--- src/rtl/shift_add_mult_core.sv ---
// ---------------------------------------------------------------------------
// shift_add_mult_core
//
// Sequential unsigned shift-and-add multiplier. One multiplier bit is
// consumed per ADD+SHIFT pair, so a WIDTH-bit operation takes one load edge
// plus 2*WIDTH edges. The 2*WIDTH-bit product is left in AQ = {A,Q}.
//
// Ports:
//   clock  - rising-edge clock
//   reset  - asynchronous, active-high reset
//   start  - operation request; a new operation begins on its rising edge
//   M      - multiplicand (WIDTH bits), held stable by the user while busy
//   Qin    - multiplier (WIDTH bits), captured on the load edge
//   AQ     - {A,Q} register (2*WIDTH bits), holds the product while ready=1
//   ready  - registered, high while the result in AQ is valid
//   add    - registered, high while the sequencer is in the ADD state
//   shift  - registered, high while the sequencer is in the SHIFT state
// ---------------------------------------------------------------------------
module shift_add_mult_core #(
  parameter int WIDTH = 8
) (
  input  logic               clock,
  input  logic               reset,
  input  logic               start,
  input  logic [WIDTH-1:0]   M,
  input  logic [WIDTH-1:0]   Qin,
  output logic [2*WIDTH-1:0] AQ,
  output logic               ready,
  output logic               add,
  output logic               shift
);

  // The bit counter only has to reach WIDTH-1; keep at least one bit so
  // degenerate widths still elaborate.
  localparam int CW = (WIDTH > 1) ? $clog2(WIDTH) : 1;
  localparam logic [CW-1:0] LAST_BIT = CW'(WIDTH - 1);

  typedef enum logic [1:0] {
    IDLE,
    ADD,
    SHIFT,
    DONE
  } state_t;

  state_t           state_q;
  logic             c_q;
  logic [WIDTH-1:0] a_q;
  logic [WIDTH-1:0] q_q;
  logic [CW-1:0]    count_q;
  logic             startPrev_q;
  logic             ready_q;
  logic             add_q;
  logic             shift_q;

  logic             startRise;
  logic [WIDTH:0]   sum_d;

  // Edge detect on start so that holding it high never retriggers.
  assign startRise = start & ~startPrev_q;

  // Carry-producing adder; the extra top bit becomes the new C.
  assign sum_d = {1'b0, a_q} + {1'b0, M};

  // Sequencer and datapath registers. Moore outputs are registered by
  // setting them together with the state they belong to, so add/shift/ready
  // always reflect the current state and add/shift can never overlap.
  always_ff @(posedge clock or posedge reset) begin
    if (reset) begin
      state_q     <= IDLE;
      c_q         <= 1'b0;
      a_q         <= '0;
      q_q         <= '0;
      count_q     <= '0;
      startPrev_q <= 1'b0;
      ready_q     <= 1'b0;
      add_q       <= 1'b0;
      shift_q     <= 1'b0;
    end else begin
      startPrev_q <= start;
      case (state_q)
        IDLE, DONE: begin
          // Outside a load edge everything holds, so the product and ready
          // stay stable in DONE.
          if (startRise) begin
            a_q     <= '0;
            c_q     <= 1'b0;
            q_q     <= Qin;
            count_q <= '0;
            ready_q <= 1'b0;
            add_q   <= 1'b1;
            shift_q <= 1'b0;
            state_q <= ADD;
          end
        end
        ADD: begin
          // Only add the multiplicand when the current multiplier bit is 1;
          // otherwise A and C keep their values.
          if (q_q[0]) begin
            {c_q, a_q} <= sum_d;
          end
          add_q   <= 1'b0;
          shift_q <= 1'b1;
          state_q <= SHIFT;
        end
        SHIFT: begin
          // Logical right shift of {C,A,Q}: C drops into A's MSB, the
          // consumed multiplier bit falls off Q's LSB, and C is cleared.
          {c_q, a_q, q_q} <= {1'b0, c_q, a_q, q_q[WIDTH-1:1]};
          shift_q <= 1'b0;
          if (count_q == LAST_BIT) begin
            ready_q <= 1'b1;
            state_q <= DONE;
          end else begin
            count_q <= count_q + 1'b1;
            add_q   <= 1'b1;
            state_q <= ADD;
          end
        end
        default: begin
          state_q <= IDLE;
          add_q   <= 1'b0;
          shift_q <= 1'b0;
          ready_q <= 1'b0;
        end
      endcase
    end
  end

  assign AQ    = {a_q, q_q};
  assign ready = ready_q;
  assign add   = add_q;
  assign shift = shift_q;

endmodule

--- config.mk ---
export PLATFORM = asap7
export DESIGN_NAME = shift_add_mult_core
export DESIGN_NICKNAME = d
export VERILOG_FILES = /design/src/rtl/shift_add_mult_core.sv
export SDC_FILE = /design/constraint.sdc
export NUM_CORES = 1
export LEC_CHECK = 0
export ABC_AREA = 0
export BUFFER_PORTS_ARGS = -buffer_cell BUFx2_ASAP7_75t_R
export CORE_ASPECT_RATIO = 1.1
export CORE_UTILIZATION = 25
export CORNER = WC
export DETAILED_ROUTE_END_ITERATION = 12
export PLACE_DENSITY = 0.42
export SYNTH_ARGS = -nofsm -noshare
export SYNTH_HDL_FRONTEND = slang
export SYNTH_SLANG_ARGS = --single-unit
--- constraint.sdc ---
# times in ps, capacitances in fF
create_clock -name clock -period 970 [get_ports clock]
set_input_delay 194 -clock clock [delete_from_list [all_inputs] [get_ports clock]]
set_output_delay 194 -clock clock [all_outputs]
set_load 2 [all_outputs]
Word level (Yosys, flattened, before mapping) --
Index checks and enable logic that the tools add are counted.
Word-level totals: bits in registers 26, output and inout bits 19, logic and storage cells 49
Operators by class: $add $sub $neg 2, equality and inequality tests 8, muxes and demuxes 20, bitwise gates (word level) 2, reductions and logical operators 8
Operator list (number):
- 2-to-1 mux 8 bit | 3
- one-hot mux 8 bit (3 select lines) | 1
- one-hot mux 8 bit (2 select lines) | 1
- adder 8 x 8 -> 9 bit | 1
- one-hot mux 1 bit (3 select lines) | 3
- inequality test 2 bit, second input constant | 4
- 2-to-1 mux 3 bit | 2
- one-hot mux 2 bit (3 select lines) | 1
- one-hot mux 3 bit (2 select lines) | 1
- AND reduction 2 bit | 3
- AND reduction 3 bit | 2
- 2-to-1 mux 1 bit | 5
- equality test 2 bit, second input constant | 2
- 2-to-1 mux 2 bit | 2
- adder 3 x 1 -> 3 bit, second input constant | 1
- equality test 3 bit, second input constant | 1
- equality test 2 x 1 -> 1 bit, second input constant | 1
- zero test 2 bit | 1
- one-hot mux 1 bit (2 select lines) | 1
- nonzero test 2 bit | 1
- OR reduction 2 bit | 1
- bitwise AND 1 bit | 1
- inverter 1 bit | 1

Depth between registers and ports, before layout --
Gate-level depths: netlist (run 1).
depth after elaboration 4, depth in mapped cells 9

Worst setup path before layout (run 1) --
OpenSTA, ideal clock, no wires.
kind input to register, start in M[0], end reg c_q, arrival 538.4 ps, data required time 957.0 ps, slack 418.6 ps, stages on the path 8, buffers on the path 0, cell sequence AND2x2 > FAx1 > INVx1 > MAJx2 > AO221x1 > AO21x1 > OA211x2 > AO221x1
On the way: cells in the longest elaborated chain, start to end 3
Ends and longest elaborated chain:
- from (decl) | line 25 | input logic [WIDTH-1:0] M,
- adder 8 x 8 -> 9 bit | line 62 | assign sum_d = {1'b0, a_q} + {1'b0, M};
- 2-to-1 mux 1 bit | line 98 | if (q_q[0]) begin
- one-hot mux 1 bit (3 select lines) | line 80 | case (state_q)
- to (signal assigned) | line 99 | {c_q, a_q} <= sum_d;
- to (signal assigned) | line 108 | {c_q, a_q, q_q} <= {1'b0, c_q, a_q, q_q[WIDTH-1:1]};
- to (decl) | line 46 | logic c_q;
No other way between the ends. The select of a mux whose other input is x is not followed. A chain may end at the register's enable or synchronous reset.

Worst setup path after layout (run 1) --
start reg a_q[0], end reg c_q
On the way: cells in the longest elaborated chain, start to end 3
Ends and longest elaborated chain:
- from (decl) | line 47 | logic [WIDTH-1:0] a_q;
- from (signal assigned) | line 99
- from (signal assigned) | line 108
- adder 8 x 8 -> 9 bit | line 62
- 2-to-1 mux 1 bit | line 98
- one-hot mux 1 bit (3 select lines) | line 80
No other way between the ends. The select of a mux whose other input is x is not followed.

==> metrics, run 1 <==
status=finished clean; hold path cells=1; most common cell after layout, fill and taps aside=BUFx2; Gate Count Post-Synth=186; Layout Utilization=32.0%; antenna-violating nets left=0; Post-Route WL=555 um; post-synthesis adder-cell area fraction=3.38%; grt ovf=0; clock root buffer=BUFx2; hpwl dp=420 um; CTS tree=built; type of origin of the critical path=flop; Initial DRC Count=23; PwrDens=5510 mW/mm2; CTS Buf Count=3; r2r worst-path depth=9; Crit path required time=1059 ps; most frequent cells in the layout=BUFx2 (42), INVx1 (30), DFFASRHQNx1 (26), TIEHIx1 (26), NAND2x1 (20); Hold WC Path Type=flop to flop; slowest stage cell, crit path=DFFASRHQNx1; clock sink total=26; ys flop type=DFFASRHQNx1; Clock Tree Buf Depth=2; Max-Cap Viols=0; Syn. warnings=1; period utilization=53.3%; # fillers=502; Mapped Area=25.4 um2; DIE WIDTH=11.6 um; Post-CTS Setup Bufs=0; max incr delay on CP=128 ps; core area=98.1 um2; worst-path cell chain=INVx1 > AND2x2 > FAx1 > INVx1 > MAJx2 > AO221x1 > AO21x1 > OA211x2 > AO221x1; WS Path Type=flop to flop; FFs w/ async S/R, synth=100%; #FFs+latches synth=26; simple-gate share of the synthesized area=17.2%; RSZ-0062 raised after global routing=false; WL M4=31 um; ANT cells=0; # rows=38; Slew @ Worst Pin=180 ps; vias in the first global route=1850; die area=146 um2; Clock Latency Late Sink=78 ps; Clock Skew=8.72 ps; Final Wtd Congestion=0.534; Synth cell types=35; routed wl M3=268 um; Syn-to-layout area delta=23.5%; xor/xnor share of the synthesized area=4.42%; Die Ht=12.6 um; total negative slack=0 ps; via count=1899; largest net degree at the start of global routing=27; layout cell share with drive strength beyond 1=36.7%; First-pass DRT Iterations=3; Static Leakage=0.260 uW; largest family of logic cells by synthesized area=compound AO/OA/AOI/OAI gates; number of vias per cell=5.86; relative slew slack=43.8%; Tmin final=517 ps; sequential area share after synthesis=38.8%; Worst setup EP type=flop; Max Slew Vio Count=0; Peak VDD IR=0.00131 V; post-synthesis compound-gate area fraction=28.0%; Arr. time, crit path=606 ps; M2 WL=238 um; # port buffers=37; Post-Syn Area per Cell=0.137 um2; routed wire length per instance=1.71 um; initial core utilization=25.9%; Fmax=1930 MHz; Final Setup Violations=0; post-cts gate resize count=0; cts hold-fix bufs=0; clk slew on worst S/H paths=76 ps; I/O Pins=38; Nets=269; first-pass GRT wire length=918 um; GRT Total Usage=4.74%; drt drc=0; Hold Vio Cnt, Final=0; top fanout value on the critical path=6; H-tree depth=1
-- metrics by stage --
step | cells | area, um2 | total power [uW] | hold WS, ps | setup slack, ps
finish | 324 | 31.4 | 173 | 82.0 | 453
global route | 324 | 31.4 | 182 | 85.2 | 428
CTS | 324 | 31.4 | 176 | 82.3 | 450
detailed placement | 320 | 31.1 | 164 | 85.0 | 363
global placement | 320 | 31.1 | 164 | 85.1 | 366
floorplan | 211 | 26.5 | 144 | 80.2 | 419
-- layout make-up --
| class | instances | area [um2] | share of cell area [%] |
|---|---|---|---|
| clock buffers | 3 | 0.219 | 0.697 |
| clock inverters | 1 | 0.0729 | 0.232 |
| inverters | 34 | 1.59 | 5.06 |
| multi-input cells | 119 | 13.5 | 42.9 |
| flip-flops and latches | 26 | 9.86 | 31.4 |
| well taps | 76 | 2.22 | 7.06 |
| tie cells | 26 | 1.14 | 3.62 |
| repair buffers | 39 | 2.84 | 9.06 |
-- logic make-up after synthesis --
kind of cell	after synthesis
AOI/OAI and AO/OA	58
xor gates and xnor gates	7
adders and majority gates	6
buffers and inverters	40
DFF	26
other	1
and+or+nand+nor	48
-- report_power, final --
| part | internal (uW) | switching (uW) |
|---|---|---|
| Clock | 2.92 | 8.10 |
| Combinational | 51.0 | 55.5 |
| Sequential | 41.6 | 13.7 |
| Total | 95.6 | 77.3 |
-- per-layer routing --
metal | track usage [%] | part of all wire [%] | vias up
M1 | - | - | 737
M2 | 10.9 | 43 | 1076
M3 | 9.52 | 48 | 67
M4 | 1.53 | 5.6 | 19
M5 | 1.08 | 2.9 | 0
M6 | 0 | 0 | 0
M7 | 0 | 0 | -
-- state kept, by name, summed over array words and instances (netlist names) --
register,cells
add,1
q_q,8
startPrev_q,1
count_q,3
shift,1
a_q,8
state_q,2
ready,1
c_q,1
-- synthesized netlist by cell type (4+ instances only) --
cell type	count	area, um2
OA21x2	5	0.510
DFFASRHQNx1	26	9.86
INVx1	30	1.31
AO221x1	4	0.583
OAI21x1	4	0.467
AND2x2	7	0.612
MAJx2	5	0.656
OA211x2	11	1.28
AO21x1	6	0.525
AOI21x1	14	1.63
XNOR2x2	5	0.802
BUFx2	4	0.292
OR3x1	5	0.437
NAND2x1	20	1.75
OR2x2	4	0.350
-- worst paths after layout --
kind,slack [ps],end,from
worst min register to register,82,shift,shift
min in group asynchronous,170,a_q[0],reset
worst max register to register,453,c_q,a_q[0]
worst min-delay path,82,shift,shift
worst max-delay path,453,c_q,a_q[0]
max in group asynchronous,751,state_q[0],reset
-- worst max-delay path: cells and delay by family (launching register included) --
family | cells | cell delay [ps]
compound gates | 4 | 207
fa+ha+maj | 2 | 96
buf+inv | 2 | 56
flops | 1 | 128
simple gates | 1 | 38
Power figures use the tool's default switching activity.
==> inputs of run 2 (changes only) <==
Settings changed: ABC_AREA 0 to 1, PLACE_DENSITY 0.42 to 0.43.
Clock period 970 ps to 450 ps, I/O delays scaled along.
==> run 2 against run 1 <==
Compared with the run above: flip-flop and latch count is the same; largest power group unchanged; highest routed layer unchanged; clock skew fell by 0.91 ps; maximum frequency up 24%; first-iteration DRC count decreased by 35%; largest cell class unchanged; critical endpoint is now a_q[6]; die area increased by 4.5%.
==> metrics, run 2 <==
period utilization=92.5% (+39 points); r2r worst-path depth=11 (+2); drt drc=0 (unchanged); Gate Count Post-Synth=215 (+16%); hold path start=start; clk slew on worst S/H paths=71 ps (-5 ps); Yosys top cell by area=DFFASRHQNx1; H-tree depth=1 (unchanged); GRT Total Usage=4.60% (-0.13 points); routed wire length per instance=1.49 um (-13%); hold path cells=2 (+1); register-to-register setup slack=34 ps (-419 ps); largest net degree at the start of global routing=27 (unchanged); I/O Pins=38 (unchanged); die area=153 um2 (+4.5%); Fmax=2400 MHz (+24%); PwrDens=12700 mW/mm2 (+130%); CTS Buf Count=3 (unchanged); clock sink total=26 (unchanged); Die Ht=12.9 um (+2.3%); relative slew slack=43.9% (+0.10 points); FFs w/ async S/R, synth=100% (unchanged); Post-Syn Area per Cell=0.125 um2 (-8.8%); #FFs+latches synth=26 (unchanged); Crit path required time=503 ps (-556 ps); Max-Cap Viols=0 (unchanged); Hold Vio Cnt, Final=0 (unchanged); # rows=39 (+2.6%); hpwl dp=442 um (+5.3%); antenna-violating nets left=0 (unchanged); Final Setup Violations=0 (unchanged); # port buffers=37 (unchanged); worst r2r src=a_q[0]; Syn-to-layout area delta=24.4%; Static Leakage=0.283 uW (+9.0%); via count=1913 (+0.74%); Final Wtd Congestion=0.518 (-3.0%); Worst setup EP type=flop; number of vias per cell=5.30 (-9.6%); post-cts gate resize count=0 (unchanged); most numerous cell in the Yosys netlist=INVx1; Peak VDD IR=0.00260 V (+99%); type of origin of the critical path=flop; Clock Tree Buf Depth=2 (unchanged); initial core utilization=25.9% (about the same); Syn. warnings=1 (unchanged); First-pass DRT Iterations=3 (unchanged); Tmin final=416 ps (-101 ps); most common cell after layout, fill and taps aside=BUFx2; most frequent cells in the layout=BUFx2 (47), INVx1 (40), AO21x1 (27); hold slack=27.2 ps (-54.8 ps); sequential area share after synthesis=36.8% (-2.0 points); Reg2Reg Capture Point=a_q[6]; CTS tree=built; Slew @ Worst Pin=179 ps (-0.330 ps); Hold Path Sink=startPrev_q; layout cell share with drive strength beyond 1=28.6% (-8.1 points); Clock Latency Late Sink=77 ps (-2 ps); ys flop type=DFFASRHQNx1; top fanout value on the critical path=6 (unchanged); largest registers=a_q x8, q_q x8, count_q x3; Hold WC Path Type=input pin to flop; Synth cell types=29 (-17%); area of the multi-input gates=14.3 um2 (+6.5%); grt ovf=0 (unchanged); ANT cells=0 (unchanged); Arr. time, crit path=469 ps (-137 ps); core area=103 um2 (+5.5%); clock root buffer=BUFx2; Initial DRC Count=15 (-35%); Max Slew Vio Count=0 (unchanged); total negative slack=0 ps (unchanged); Post-CTS Setup Bufs=0 (unchanged); Sequential Area=9.86 um2 (unchanged); status=finished clean; DIE WIDTH=11.9 um (+2.2%); first-pass GRT wire length=898 um (-2.2%); # fillers=557 (+11%); Mapped Area=26.8 um2 (+5.4%); Commonest cells post-synth=INVx1 (40), AO21x1 (27), DFFASRHQNx1 (26), NAND2x1 (19), NOR2x1 (19); vias in the first global route=1875 (+1.4%); Nets=304 (+13%); RSZ-0062 raised after global routing=false; top post-synthesis cells by area=DFFASRHQNx1 (37%), AO21x1 (8.8%), INVx1 (6.5%); Clock Skew=7.81 ps (-0.914 ps); WS Path Type=flop to flop; top cell type's share of synthesized area=36.8% (-2.0 points); Post-Route WL=538 um (-3.1%)
==> run 2: cell count changes in the layout (fill, tap and decap cells not counted), sizes merged, moves of 4 or more <==
cell and delta:
AO21 +21, NOR2 +20, OA211 -10, INV +9, OAI21 +8, AND3 +7
BUF +7, MAJ -5, AO221 -4
==> run 2: critical path, stage by stage, from the launching register on <==
cell,delay (ps)
DFFASRHQNx1,106
INVx2,33
NAND2x1,22
INVx1,22
FAx1,28
INVx1,31
OAI21x1,31
NOR2x1,24
OAI21x1,28
AOI21x1,27
OAI21x1,22
AOI21x1,18
==> run 2: where the power goes <==
part	leakage (uW)	internal [uW]	switching, uW
Combinational	0.217	121	155
Clock	0.00613	11.3	16.7
Sequential	0.0608	92.0	27.4
Total	0.283	225	199
==> run 2: through the flow <==
| stage | utilization, % | cells | worst slack, ps | instance area [um2] | power, uW |
|---|---|---|---|---|---|
| global placement | 31.8 | 356 | 38.1 | 32.9 | 403 |
| finish | 32.2 | 361 | 33.9 | 33.3 | 424 |
| detailed placement | 31.8 | 356 | 37.8 | 32.9 | 402 |
| global route | 32.2 | 361 | 6.07 | 33.3 | 448 |
| CTS | 32.2 | 361 | 27.2 | 33.3 | 430 |
| floorplan | - | 240 | 54.9 | 27.9 | 352 |
==> run 2: how the worst max path moves through the flow <==
| stage | from | to | slack (ps) | depth (start not counted) |
|---|---|---|---|---|
| floorplan | a_q[1] | a_q[6] | 55 | 9 |
| detailed placement | a_q[1] | a_q[6] | 38 | 9 |
| finish | a_q[0] | a_q[6] | 34 | 11 |
| CTS | a_q[1] | a_q[6] | 27 | 9 |
| global placement | a_q[0] | a_q[6] | 38 | 11 |
| global route | a_q[1] | a_q[6] | 6 | 9 |
==> run 2: what timing repair did <==
action / 4_1_cts / 5_1_grt
endpoints found under the hold margin: 1 / 0
setup endpoints to repair: 0 / 0
hold buffers: 1 / 0
==> run 2: cell families (layout without fill, tap and decap cells) <==
kind of cell | after synthesis | count (layout) | synth area share [%]
fa+ha+maj | 1 | 1 | 0.762
compound gates | 66 | 66 | 25.9
simple gates | 66 | 66 | 23.8
flops | 26 | 26 | 36.8
xor+xnor | 5 | 5 | 2.99
buf+inv | 50 | 93 | 9.58
other cells | 1 | 26 | 0.163
==> run 2: layout make-up <==
class / count / area share, %
repair buffers: 45 / 9.89
clock buffers: 4 / 1.18
multi-input cells: 138 / 43.0
tie cells: 26 / 3.41
flip-flops and latches: 26 / 29.6
inverters: 44 / 6.12
well taps: 78 / 6.82
==> run 2: metal layers <==
layer / up-vias / routed length (um) / global-route usage, %
M4: 20 / 26 / 1.26
M7: - / 0 / 0
M6: 0 / 0 / 0
M2: 1053 / 224 / 10.7
M5: 0 / 15 / 1.20
M3: 53 / 273 / 9.33
M1: 787 / - / -
